File: config.mk
export PLATFORM = asap7
export DESIGN_NAME = trigger_controller
export DESIGN_NICKNAME = d
export VERILOG_FILES = /design/src/rtl/trigger_ctrl_pkg.sv /design/src/rtl/trigger_controller_prescaler.sv /design/src/rtl/trigger_controller.sv
export SDC_FILE = /design/constraint.sdc
export NUM_CORES = 1
export LEC_CHECK = 0
export ABC_AREA = 1
export BUFFER_PORTS_ARGS = -buffer_cell BUFx2_ASAP7_75t_R
export CORE_MARGIN = 1.5
export CORE_UTILIZATION = 53
export CORNER = BC
export DETAILED_ROUTE_END_ITERATION = 8
export PLACE_DENSITY = 0.75
export SLEW_MARGIN = 10
export SYNTH_ARGS = -nofsm -noshare
export SYNTH_HDL_FRONTEND = slang
export SYNTH_SLANG_ARGS = --single-unit
File: constraint.sdc
# times in ps, capacitances in fF
create_clock -name clk -period 420 [get_ports clk]
set_input_delay 84 -clock clk [delete_from_list [all_inputs] [get_ports clk]]
set_output_delay 84 -clock clk [all_outputs]
set_load 5 [all_outputs]
File: src/rtl/trigger_ctrl_pkg.sv
// Shared types, widths and the round-robin search helper for the trigger controller.
package trigger_ctrl_pkg;

    localparam int COUNT_WIDTH = 32;
    localparam int MAX_SOURCES = 16;

    typedef enum logic [1:0] {
        IDLE     = 2'd0,
        ISSUE    = 2'd1,
        DEADTIME = 2'd2
    } state_t;

    // First set bit of req scanning upward from last+1 and wrapping at n.
    // Returns last when nothing is requested; callers only use the result
    // when at least one request bit is set.
    function automatic logic [3:0] rr_next(input logic [MAX_SOURCES-1:0] req,
                                           input logic [3:0]             last,
                                           input int unsigned            n);
        logic        found;
        int unsigned cand;
        rr_next = last;
        found   = 1'b0;
        for (int unsigned k = 1; k <= MAX_SOURCES; k++) begin
            cand = (32'(last) + k) % n;
            if (!found && (k <= n) && req[cand[3:0]]) begin
                rr_next = cand[3:0];
                found   = 1'b1;
            end
        end
    endfunction

endpackage

File: src/rtl/trigger_controller_prescaler.sv
// Per-source rising-edge detector and event prescaler; emits a registered one-cycle pulse.
module trigger_prescaler
    import trigger_ctrl_pkg::*;
#(
    parameter int PRESCALE_WIDTH = 16
) (
    input  logic                      clk,
    input  logic                      rst,
    input  logic                      trig_i,
    input  logic                      enable_i,
    input  logic [PRESCALE_WIDTH-1:0] prescale_i,
    output logic                      event_o
);

    logic                      trig_d_q;
    logic [PRESCALE_WIDTH-1:0] cnt_q, cnt_d;
    logic                      fire_q, fire_d;
    logic                      edge_det;

    assign edge_det = trig_i & ~trig_d_q;

    // Count events while enabled; every (P+1)th event passes. A counter that
    // has overtaken a freshly lowered P passes on its next event instead of stalling.
    always_comb begin
        cnt_d  = cnt_q;
        fire_d = 1'b0;
        if (!enable_i) begin
            cnt_d = '0;
        end else if (edge_det) begin
            if (cnt_q >= prescale_i) begin
                cnt_d  = '0;
                fire_d = 1'b1;
            end else begin
                cnt_d = cnt_q + 1'b1;
            end
        end
    end

    // Edge history, prescale counter and output pulse registers.
    always_ff @(posedge clk) begin
        if (rst) begin
            trig_d_q <= 1'b0;
            cnt_q    <= '0;
            fire_q   <= 1'b0;
        end else begin
            trig_d_q <= trig_i;
            cnt_q    <= cnt_d;
            fire_q   <= fire_d;
        end
    end

    assign event_o = fire_q;

endmodule

File: src/rtl/trigger_controller.sv
// Round-robin trigger arbiter with pending latches, valid/ready issue, deadtime and counters.
module trigger_controller
    import trigger_ctrl_pkg::*;
#(
    parameter int NUM_SOURCES    = 4,
    parameter int PRESCALE_WIDTH = 16,
    parameter int DEADTIME_WIDTH = 16
) (
    input  logic                                 clk,
    input  logic                                 rst,
    input  logic [NUM_SOURCES-1:0]               trig_in,
    input  logic [NUM_SOURCES-1:0]               enable,
    input  logic [NUM_SOURCES*PRESCALE_WIDTH-1:0] prescale,
    input  logic [DEADTIME_WIDTH-1:0]            deadtime,
    input  logic                                 daq_busy,
    output logic                                 trig_valid,
    input  logic                                 trig_ready,
    output logic [$clog2(NUM_SOURCES)-1:0]       trig_source,
    output logic [NUM_SOURCES-1:0]               trig_mask,
    output logic [COUNT_WIDTH-1:0]               accepted_count,
    output logic [COUNT_WIDTH-1:0]               dropped_count
);

    localparam int SW = $clog2(NUM_SOURCES);

    logic [NUM_SOURCES-1:0]    fire;
    state_t                    state_q, state_d;
    logic [NUM_SOURCES-1:0]    pending_q, pending_d;
    logic [NUM_SOURCES-1:0]    grant_onehot, drop_vec;
    logic [SW-1:0]             last_grant_q, last_grant_d;
    logic [SW-1:0]             src_q, src_d, grant_idx;
    logic [NUM_SOURCES-1:0]    mask_q, mask_d;
    logic [DEADTIME_WIDTH-1:0] cnt_q, cnt_d;
    logic [COUNT_WIDTH-1:0]    acc_q, acc_d, drop_q, drop_d;
    logic                      grant_vld;

    for (genvar i = 0; i < NUM_SOURCES; i++) begin : g_src
        trigger_prescaler #(
            .PRESCALE_WIDTH(PRESCALE_WIDTH)
        ) u_prescaler (
            .clk       (clk),
            .rst       (rst),
            .trig_i    (trig_in[i]),
            .enable_i  (enable[i]),
            .prescale_i(prescale[i*PRESCALE_WIDTH +: PRESCALE_WIDTH]),
            .event_o   (fire[i])
        );
    end

    assign grant_idx = SW'(rr_next(MAX_SOURCES'(pending_q), 4'(last_grant_q), NUM_SOURCES));

    // FSM next state: grant from IDLE, hold request in ISSUE, count down deadtime.
    always_comb begin
        state_d      = state_q;
        last_grant_d = last_grant_q;
        src_d        = src_q;
        mask_d       = mask_q;
        cnt_d        = cnt_q;
        acc_d        = acc_q;
        grant_vld    = 1'b0;
        case (state_q)
            IDLE: begin
                if ((|pending_q) && !daq_busy) begin
                    grant_vld    = 1'b1;
                    src_d        = grant_idx;
                    mask_d       = pending_q;
                    last_grant_d = grant_idx;
                    state_d      = ISSUE;
                end
            end
            ISSUE: begin
                if (trig_ready) begin
                    acc_d = acc_q + 1'b1;
                    if (deadtime == '0) begin
                        state_d = IDLE;
                    end else begin
                        cnt_d   = deadtime;
                        state_d = DEADTIME;
                    end
                end
            end
            DEADTIME: begin
                if (cnt_q <= DEADTIME_WIDTH'(1)) begin
                    state_d = IDLE;
                end else begin
                    cnt_d = cnt_q - 1'b1;
                end
            end
            default: state_d = IDLE;
        endcase
    end

    // Pending latches: a new event survives a same-cycle grant; an event onto
    // a still-pending source is counted as dropped.
    always_comb begin
        grant_onehot = '0;
        drop_vec     = '0;
        pending_d    = '0;
        for (int i = 0; i < NUM_SOURCES; i++) begin
            grant_onehot[i] = grant_vld && (grant_idx == SW'(i));
            drop_vec[i]     = enable[i] & fire[i] & pending_q[i] & ~grant_onehot[i];
            pending_d[i]    = enable[i] & (fire[i] | (pending_q[i] & ~grant_onehot[i]));
        end
        drop_d = drop_q + COUNT_WIDTH'($countones(drop_vec));
    end

    // Controller state registers; last_grant resets so source 0 wins first.
    always_ff @(posedge clk) begin
        if (rst) begin
            state_q      <= IDLE;
            pending_q    <= '0;
            last_grant_q <= SW'(NUM_SOURCES - 1);
            src_q        <= '0;
            mask_q       <= '0;
            cnt_q        <= '0;
            acc_q        <= '0;
            drop_q       <= '0;
        end else begin
            state_q      <= state_d;
            pending_q    <= pending_d;
            last_grant_q <= last_grant_d;
            src_q        <= src_d;
            mask_q       <= mask_d;
            cnt_q        <= cnt_d;
            acc_q        <= acc_d;
            drop_q       <= drop_d;
        end
    end

    assign trig_valid     = (state_q == ISSUE);
    assign trig_source    = src_q;
    assign trig_mask      = mask_q;
    assign accepted_count = acc_q;
    assign dropped_count  = drop_q;

endmodule

==> key figures, run 1 <==
Logic synthesis
  • Synthesized Nets: 1,272
  • Synthesized area per cell: 0.121 sq um
  • Sequential element share of the synthesized area: 0.341
  • Mapped Cells: 1,177
  • Yosys reg bits: 166
  • Yosys warns: 1
  • Mapped Area: 142 sq um
  • Post-synth cell types: 42

Die
  • Core Box Area: 264 sq um
  • Die area: 375 sq um
  • Chip height: 19.4 um
  • Initial core utilization: 0.538
  • Die width: 19.4 um
  • Row count: 60
  • # IOs: 163

Worst setup path
  • Slowest-stage cell, CP: DFFHQNx1
  • Setup crit start kind: flop
  • FF-to-FF Start: pending_q[1]
  • Reg2Reg Setup Slack: 4 ps
  • Worst EP arrival: 470 ps
  • R2R cell count: 21
  • Worst Path Buf+Inv: 7
  • Required @ worst endpoint: 474 ps
  • FF-to-FF End: dropped_count[30]
  • Max FO, Critical Path: 4
  • Cell family with most CP delay: simple AND/OR/NAND/NOR gates
  • CP max stage delay: 47 ps
  • Setup crit end kind: flop
  • Crit Path Class: flop to flop
  • Cells along the critical path: INVx1, AO32x1, AO21x1, OA21x2, INVx2, BUFx3, AOI21x1, NAND3x1, FAx1, BUFx3, FAx1, INVx1, BUFx3, FAx1, INVx1, AND5x2, AND4x2, AND3x4, NAND2x2, AOI21x1, OA21x2

GRT
  • First-pass GRT wire length: 4.28 mm
  • Total gr overflow: 0
  • GRT Overall Usage: 0.0845
  • Number of global-route vias before repair: 9,694
  • Largest net degree at the start of global routing: 56

Pwr
  • Max VDD drop: 3780 uV
  • Lkg Pwr: 0.109 uW
  • Power per Cell Area: 7630 mW/mm^2

STA
  • Crit share post-route: 0.991
  • Final Critical Period: 416 ps
  • Setup_tns: 0 ps
  • Skew final: 5.31 ps
  • Final worst slack: 3.59 ps
  • Finish-stage setup viols: 0
  • Slew HR: 0.599
  • Max frequency: 2400 MHz
  • Hold slack: 33.4 ps
  • Worst Tran Pin Value: 128 ps
  • Unrepaired setup endpoints after global routing: true
  • Hold Fails Final Rpt: 0
  • Final max-slew violation count: 0

Layout
  • Fraction of layout cells with a size suffix above 1: 0.356
  • Fillers: 1,467
  • Final Instance Area: 166 sq um
  • Multi-input gate area: 82.5 sq um
  • Most frequent cells in the layout: 205 x INVx1, 166 x DFFHQNx1, 162 x BUFx2, 100 x AND3x1, 96 x NOR2x1
  • # diodes: 0
  • Area occupied by registers: 48.4 sq um
  • Post-Route Utilization: 0.627
  • Most common cell after layout, fill and taps aside: INVx1
  • Area Growth Syn to Fin: 16.6%
  • Total Nets Final: 1,457

Clock tree
  • Clock Latency Late Sink: 64 ps
  • CTS max path bufs: 2
  • CTS sink count: 166
  • Root Driver: BUFx4
  • Reg clk slew, reported paths: 14 ps
  • TritonCTS Buffers: 17
  • # hold bufs at CTS: 0
  • Htree depth: 4
  • CTS tree: done

Drt
  • Vias: 10,100
  • Antenna viol nets, final: 0
  • WL final: 2.60 mm
  • DRT Pass-1 Iters: 4
  • Drt drc: 0
  • Routed wire per std cell: 1.74 um
  • DR vias/cell: 6.75
  • Drt first-iter violations: 226

Worst hold path
  • Hold path depth: 2
  • Min-delay src: trig_in[1]
  • Min-Delay Path Class: input pin to flop
  • Hold Crit Endpoint: g_src[1].u_prescaler.trig_d_q

Placement
  • Post-DP HPWL: 2.06 mm
  • Dpl cell area: 158 sq um
  • Port Buffers: 162
  • Gpl congestion: 0.553
  • Post-place setup slack: -22.7 ps

Run
  • Number of max-cap violations: 0

Outcome
  • Status: finished, final reports clean
==> worst max-delay path by stage <==
stage	endpoint	cells after the start	from
3_3_place_gp	dropped_count[29]	19	daq_busy
5_1_grt	dropped_count[29]	20	pending_q[1]
2_1_floorplan	dropped_count[28]	17	daq_busy
4_1_cts	dropped_count[29]	20	pending_q[1]
3_5_place_dp	dropped_count[29]	19	daq_busy
6_report	dropped_count[30]	21	pending_q[1]
==> where the power goes <==
part           switching [uW]  leakage, uW  internal (uW)  total (uW)
clock                     264      0.00526            321         585
combinational            41.1       0.0764           37.6        78.8
sequential               1.98       0.0273            597         599
==> sequential cells by signal, indices dropped and copies added, names as in the netlist <==
name and flops:
g_src.u_prescaler.cnt_q 64, accepted_count 32, dropped_count 32, cnt_q 16
g_src.u_prescaler.event_o 4, g_src.u_prescaler.trig_d_q 4, pending_q 4, trig_mask 4
last_grant_q 2, state_q 2, trig_source 2
==> per-stage QoR <==
stage / total power (uW) / instances
floorplan: 668 / 1177
global placement: 697 / 1458
detailed placement: 698 / 1458
CTS: 1270 / 1492
global route: 1290 / 1495
finish: 1260 / 1495
==> repair_timing <==
item / 4_1_cts / 5_1_grt
pin swaps: 5 / 16
gates cloned: 0 / 0
hold endpoints to repair: 0 / 0
resized for setup: 0 / 13
setup buffers: 2 / 3
endpoints found under the setup margin: 3 / 22
==> cell type report <==
cell class	count	share of cell area
multi-input combinational	764	0.498
sequential	166	0.292
timing repair buffer	198	0.0917
inverter	215	0.0577
clock buffer	21	0.0270
tap	120	0.0211
clock inverter	11	0.0122
==> metal layers <==
| layer | global-route usage | routed length, um | vias up |
|---|---|---|---|
| M1 | - | - | 4213 |
| M7 | 0 | 0 | - |
| M2 | 0.196 | 1030 | 5356 |
| M6 | 0 | 0 | 0 |
| M5 | 0.0241 | 101 | 0 |
| M4 | 0.0245 | 241 | 92 |
| M3 | 0.168 | 1220 | 423 |
==> cells in the mapped netlist (all sizes together) <==
library cell,instances,area share
NOR2,102,0.065
INV,215,0.067
DFFHQN,166,0.34
AO32,5,0.0041
OAI22,7,0.0072
OA22,6,0.0062
OR3,3,0.0018
XNOR2,6,0.0068
OAI21,32,0.026
AOI21,48,0.039
AOI211,5,0.0062
MAJ,7,0.0065
NOR3,16,0.023
AND5,7,0.0057
OR4,9,0.0065
AND4,20,0.015
OR2,8,0.0049
AO22,8,0.0074
AOI22,5,0.0051
AND2,82,0.051
OA211,20,0.016
AO21,54,0.033
NAND2,93,0.059
OA21,65,0.047
AND3,106,0.067
NAND3,24,0.036
FA,3,0.0043
XOR2,17,0.019
BUF,32,0.018
OR5,6,0.0049
==> cells by family (layout without fill, tap and decap cells) <==
family / after synthesis / in the layout / share of synthesized area
compound gates: 255 / 255 / 0.198
xor+xnor: 23 / 23 / 0.0260
fa+ha+maj: 10 / 10 / 0.0108
buf+inv: 247 / 445 / 0.0847
flops: 166 / 166 / 0.341
simple gates: 476 / 476 / 0.340
No activity file was read; power rests on OpenSTA's default activity.
==> inputs of run 2 (changes only) <==
- ABC_AREA: 1 -> 0
- CELL_PAD_IN_SITES_DETAIL_PLACEMENT: unset -> 0
- CELL_PAD_IN_SITES_GLOBAL_PLACEMENT: unset -> 1
- CORE_UTILIZATION: 53 -> 41
- PLACE_DENSITY: 0.75 -> 0.74
==> key figures, run 2 <==
GRT
  • Total gr overflow: 0 (unchanged)
  • Number of global-route vias before repair: 8,825 (was 9,694)
  • First-pass GRT wire length: 4.19 mm (was 4.28 mm)
  • GRT Overall Usage: 0.0729 (was 0.0845)
  • Largest net degree at the start of global routing: 68 (was 56)

Drt
  • M4 wire len: 197 um (was 241 um)
  • M3 wire length: 1.17 mm (was 1.22 mm)
  • WL final: 2.59 mm (was 2.60 mm)
  • Routed wire per std cell: 1.99 um (was 1.74 um)
  • Antenna viol nets, final: 0 (unchanged)
  • DR vias/cell: 7.17 (was 6.75)
  • Vias: 9,349 (was 10,100)
  • Routed length on M2: 1.12 mm (was 1.03 mm)
  • Drt drc: 0 (unchanged)
  • DRT Pass-1 Iters: 5 (was 4)
  • Drt first-iter violations: 157 (was 226)

Placement
  • Port Buffers: 162 (unchanged)
  • Dpl cell area: 145 sq um (was 158 sq um)
  • Post-DP HPWL: 1.98 mm (was 2.06 mm)
  • Placed insts: 1,270 (was 1,458)
  • Gpl congestion: 0.533 (was 0.553)
  • Post-place setup slack: -31.7 ps (was -22.7 ps)

Pwr
  • Sw Ratio: 0.219 (was 0.243)
  • Comb power frac: 0.050 (was 0.062)
  • Switching pwr: 277 uW (was 307 uW)
  • Internal power: 991 uW (was 955 uW)
  • Power share of the sequential group: 0.473 (was 0.474)
  • Max VDD drop: 2930 uV (was 3780 uV)
  • Power per Cell Area: 8380 mW/mm^2 (was 7630 mW/mm^2)
  • Clock power share: 0.477 (was 0.463)
  • Lkg Pwr: 0.102 uW (was 0.109 uW)

Worst setup path
  • Reg2Reg Setup Slack: -0.2 ps (was 4 ps)
  • CP startpoint: last_grant_q[1] (was pending_q[1])
  • Required @ worst endpoint: 474 ps (about the same)
  • FF-to-FF Start: last_grant_q[1] (was pending_q[1])
  • Setup crit start kind: flop (unchanged)
  • Worst EP arrival: 474 ps (was 470 ps)
  • Max FO, Critical Path: 5 (was 4)
  • Setup crit end kind: flop (unchanged)
  • R2R cell count: 16 (was 21)
  • Crit Path Class: flop to flop (unchanged)

STA
  • Hold Fails Final Rpt: 0 (unchanged)
  • Finish-stage setup viols: 1 (was 0)
  • Worst Tran Pin Value: 120 ps (was 128 ps)
  • Slew HR: 0.625 (was 0.599)
  • Final max-slew violation count: 0 (unchanged)
  • Crit share post-route: 1.00 (was 0.991)
  • Hold slack: 34.6 ps (was 33.4 ps)
  • Max frequency: 2380 MHz (was 2400 MHz)
  • Final Critical Period: 420 ps (was 416 ps)
  • Final worst slack: -0.226 ps (was 3.59 ps)
  • Unrepaired setup endpoints after global routing: true (unchanged)
  • Skew final: 5.60 ps (was 5.31 ps)

Clock tree
  • CTS tree: done (unchanged)
  • Root Driver: BUFx4 (unchanged)
  • CTS sink count: 166 (unchanged)
  • Reg clk slew, reported paths: 14 ps (about the same)
  • Htree depth: 4 (unchanged)
  • CTS max path bufs: 2 (unchanged)
  • Clock Latency Late Sink: 65 ps (was 64 ps)
  • TritonCTS Buffers: 17 (unchanged)

Logic synthesis
  • Sequential element share of the synthesized area: 0.374 (was 0.341)
  • Mapped Area: 129 sq um (was 142 sq um)
  • Yosys warns: 1 (unchanged)
  • Mapped Cells: 985 (was 1,177)
  • Top-area cell type share of the netlist area: 0.374 (was 0.341)
  • Yosys reg bits: 166 (unchanged)
  • Most frequent cell after synthesis: DFFHQNx1 (was INVx1)
  • Yosys top cell by area: DFFHQNx1 (unchanged)
  • Synthesized area per cell: 0.131 sq um (was 0.121 sq um)
  • Primary FF master, synth: DFFHQNx1 (unchanged)
  • Post-synth top cells: 166 x DFFHQNx1, 101 x INVx1, 73 x AND3x1, 71 x AND2x2, 64 x OR3x1 (was 207 x INVx1, 166 x DFFHQNx1, 102 x AND3x1, 97 x NOR2x1, 88 x NAND2x1)
  • Post-synth cell types: 44 (was 42)
  • FFs w/ async S/R, synth: 0 (unchanged)
  • Synthesized Nets: 1,080 (was 1,272)
  • Simple-gate share of the synthesized area: 0.291 (was 0.340)
  • Area contributors post-synth: DFFHQNx1 37%, AND3x1 4.9%, AND2x2 4.8%, XNOR2x2 4.6%, OR3x1 4.3% (was DFFHQNx1 34%, INVx1 6.4%, AND3x1 6.3%, NOR2x1 6.0%, NAND2x1 5.4%)
  • Complex-gate fraction of the synthesized area: 0.193 (was 0.198)
  • Adder-cell area share of the yosys netlist: 0.00981 (was 0.0108)
  • XOR/XNOR share of the synthesized area: 0.0746 (was 0.0260)
  • Main combinational cell family by area after synthesis: simple AND/OR/NAND/NOR gates (unchanged)

Die
  • Die area: 431 sq um (was 375 sq um)
  • Core Box Area: 311 sq um (was 264 sq um)
  • Initial core utilization: 0.416 (was 0.538)
  • # IOs: 163 (unchanged)
  • Die width: 20.8 um (was 19.4 um)
  • Chip height: 20.8 um (was 19.4 um)
  • Row count: 65 (was 60)

Layout
  • Post-Route Utilization: 0.487 (was 0.627)
  • Multi-input gate area: 73.6 sq um (was 82.5 sq um)
  • Largest Register: g_src.u_prescaler.cnt_q (unchanged)
  • Total Nets Final: 1,256 (was 1,457)
  • Most common cell after layout, fill and taps aside: DFFHQNx1 (was INVx1)
  • Fraction of layout cells with a size suffix above 1: 0.403 (was 0.356)
  • Area Growth Syn to Fin: 17.0% (was 16.6%)
  • # diodes: 0 (unchanged)
  • Most frequent cells in the layout: 165 x DFFHQNx1, 164 x BUFx2, 100 x INVx1, 72 x AND3x1, 71 x AND2x2 (was 205 x INVx1, 166 x DFFHQNx1, 162 x BUFx2, 100 x AND3x1, 96 x NOR2x1)
  • Area occupied by registers: 48.4 sq um (about the same)
  • Fin cells: 1,303 (was 1,495)
  • Largest register FFs: 64 (unchanged)
  • Fillers: 1,619 (was 1,467)
  • Final Instance Area: 151 sq um (was 166 sq um)

Run
  • Number of max-cap violations: 0 (unchanged)

Worst hold path
  • Min-Delay Path Class: input pin to flop (unchanged)
  • Hold path depth: 2 (unchanged)
  • Min-delay src: trig_in[1] (unchanged)

Outcome
  • Status: finished, violations left (was finished, final reports clean)
  • Failing checks: negative setup slack
[run 2: cell types whose count changed after synthesis, moves of 25 or more]
| cell | delta |
|---|---|
| AND3x1 | -29 |
| OR2x2 | +25 |
| NAND2x1 | -28 |
| OA21x2 | -57 |
| OR3x1 | +61 |
| NOR2x1 | -79 |
| XNOR2x2 | +31 |
| OR4x1 | +29 |
| INVx1 | -106 |
| AOI21x1 | -30 |
[run 2: power by group through the flow]
stage               logic [uW]  clock network, uW  registers, uW
floorplan                 36.7                  0            619
global placement          63.9                  0            619
detailed placement        64.0                  0            619
CTS                       64.1                616            600
global route              67.1                632            599
finish                    63.5                606            600
[run 2: worst max-delay path, cell delays in order, from the launching register on]
cell and delay, ps:
DFFHQNx2 50, BUFx6f 18, OAI21x1 7, OA31x2 21
AO21x1 17, AO21x1 18, OR3x1 25, FAx1 45
FAx1 21, INVx1 16, FAx1 19, OR5x1 39
OR3x1 26, OR4x1 27, OR4x1 27, XNOR2x2 21
AND2x2 14
[run 2: metrics by stage]
stage | TNS, ps | total power, uW
final | -0.226 | 1270
after floorplan | -55.0 | 656
after CTS | 0 | 1280
after global routing | -27.4 | 1300
after global placement | -90.1 | 683
after detailed placement | -99.9 | 683
[run 2: cell families after synthesis]
group                    count (synthesis)
adder cells (fa/ha/maj)                  8
flip-flops                             166
AND/OR/NAND/NOR                        408
XOR/XNOR                                60
buffers and inverters                  141
AO/OA/AOI/OAI                          202
[run 2: final cells by class]
type / count / area share
clock buffer: 25 / 0.0350
multi-input combinational: 678 / 0.486
inverter: 101 / 0.0293
sequential: 166 / 0.320
tap: 130 / 0.0250
timing repair buffer: 197 / 0.0994
clock inverter: 6 / 0.00511
[run 2: per-layer routing]
| metal | global-route usage | share of wire |
|---|---|---|
| M7 | 0 | 0 |
| M6 | 0 | 0 |
| M5 | 0.0258 | 0.043 |
| M4 | 0.0239 | 0.076 |
| M3 | 0.134 | 0.45 |
| M2 | 0.173 | 0.43 |
[run 2: worst paths after layout]
kind | endpoint
max | dropped_count[26]
min | g_src[1].u_prescaler.trig_d_q
max reg2reg | dropped_count[26]
min reg2reg | pending_q[2]
[run 2: timing repair]
action	CTS	global route
setup endpoints to repair	2	4
setup buffers	0	3
resized for setup	2	3
pin swaps	4	12
cloned	0	0
hold buffers	0	0
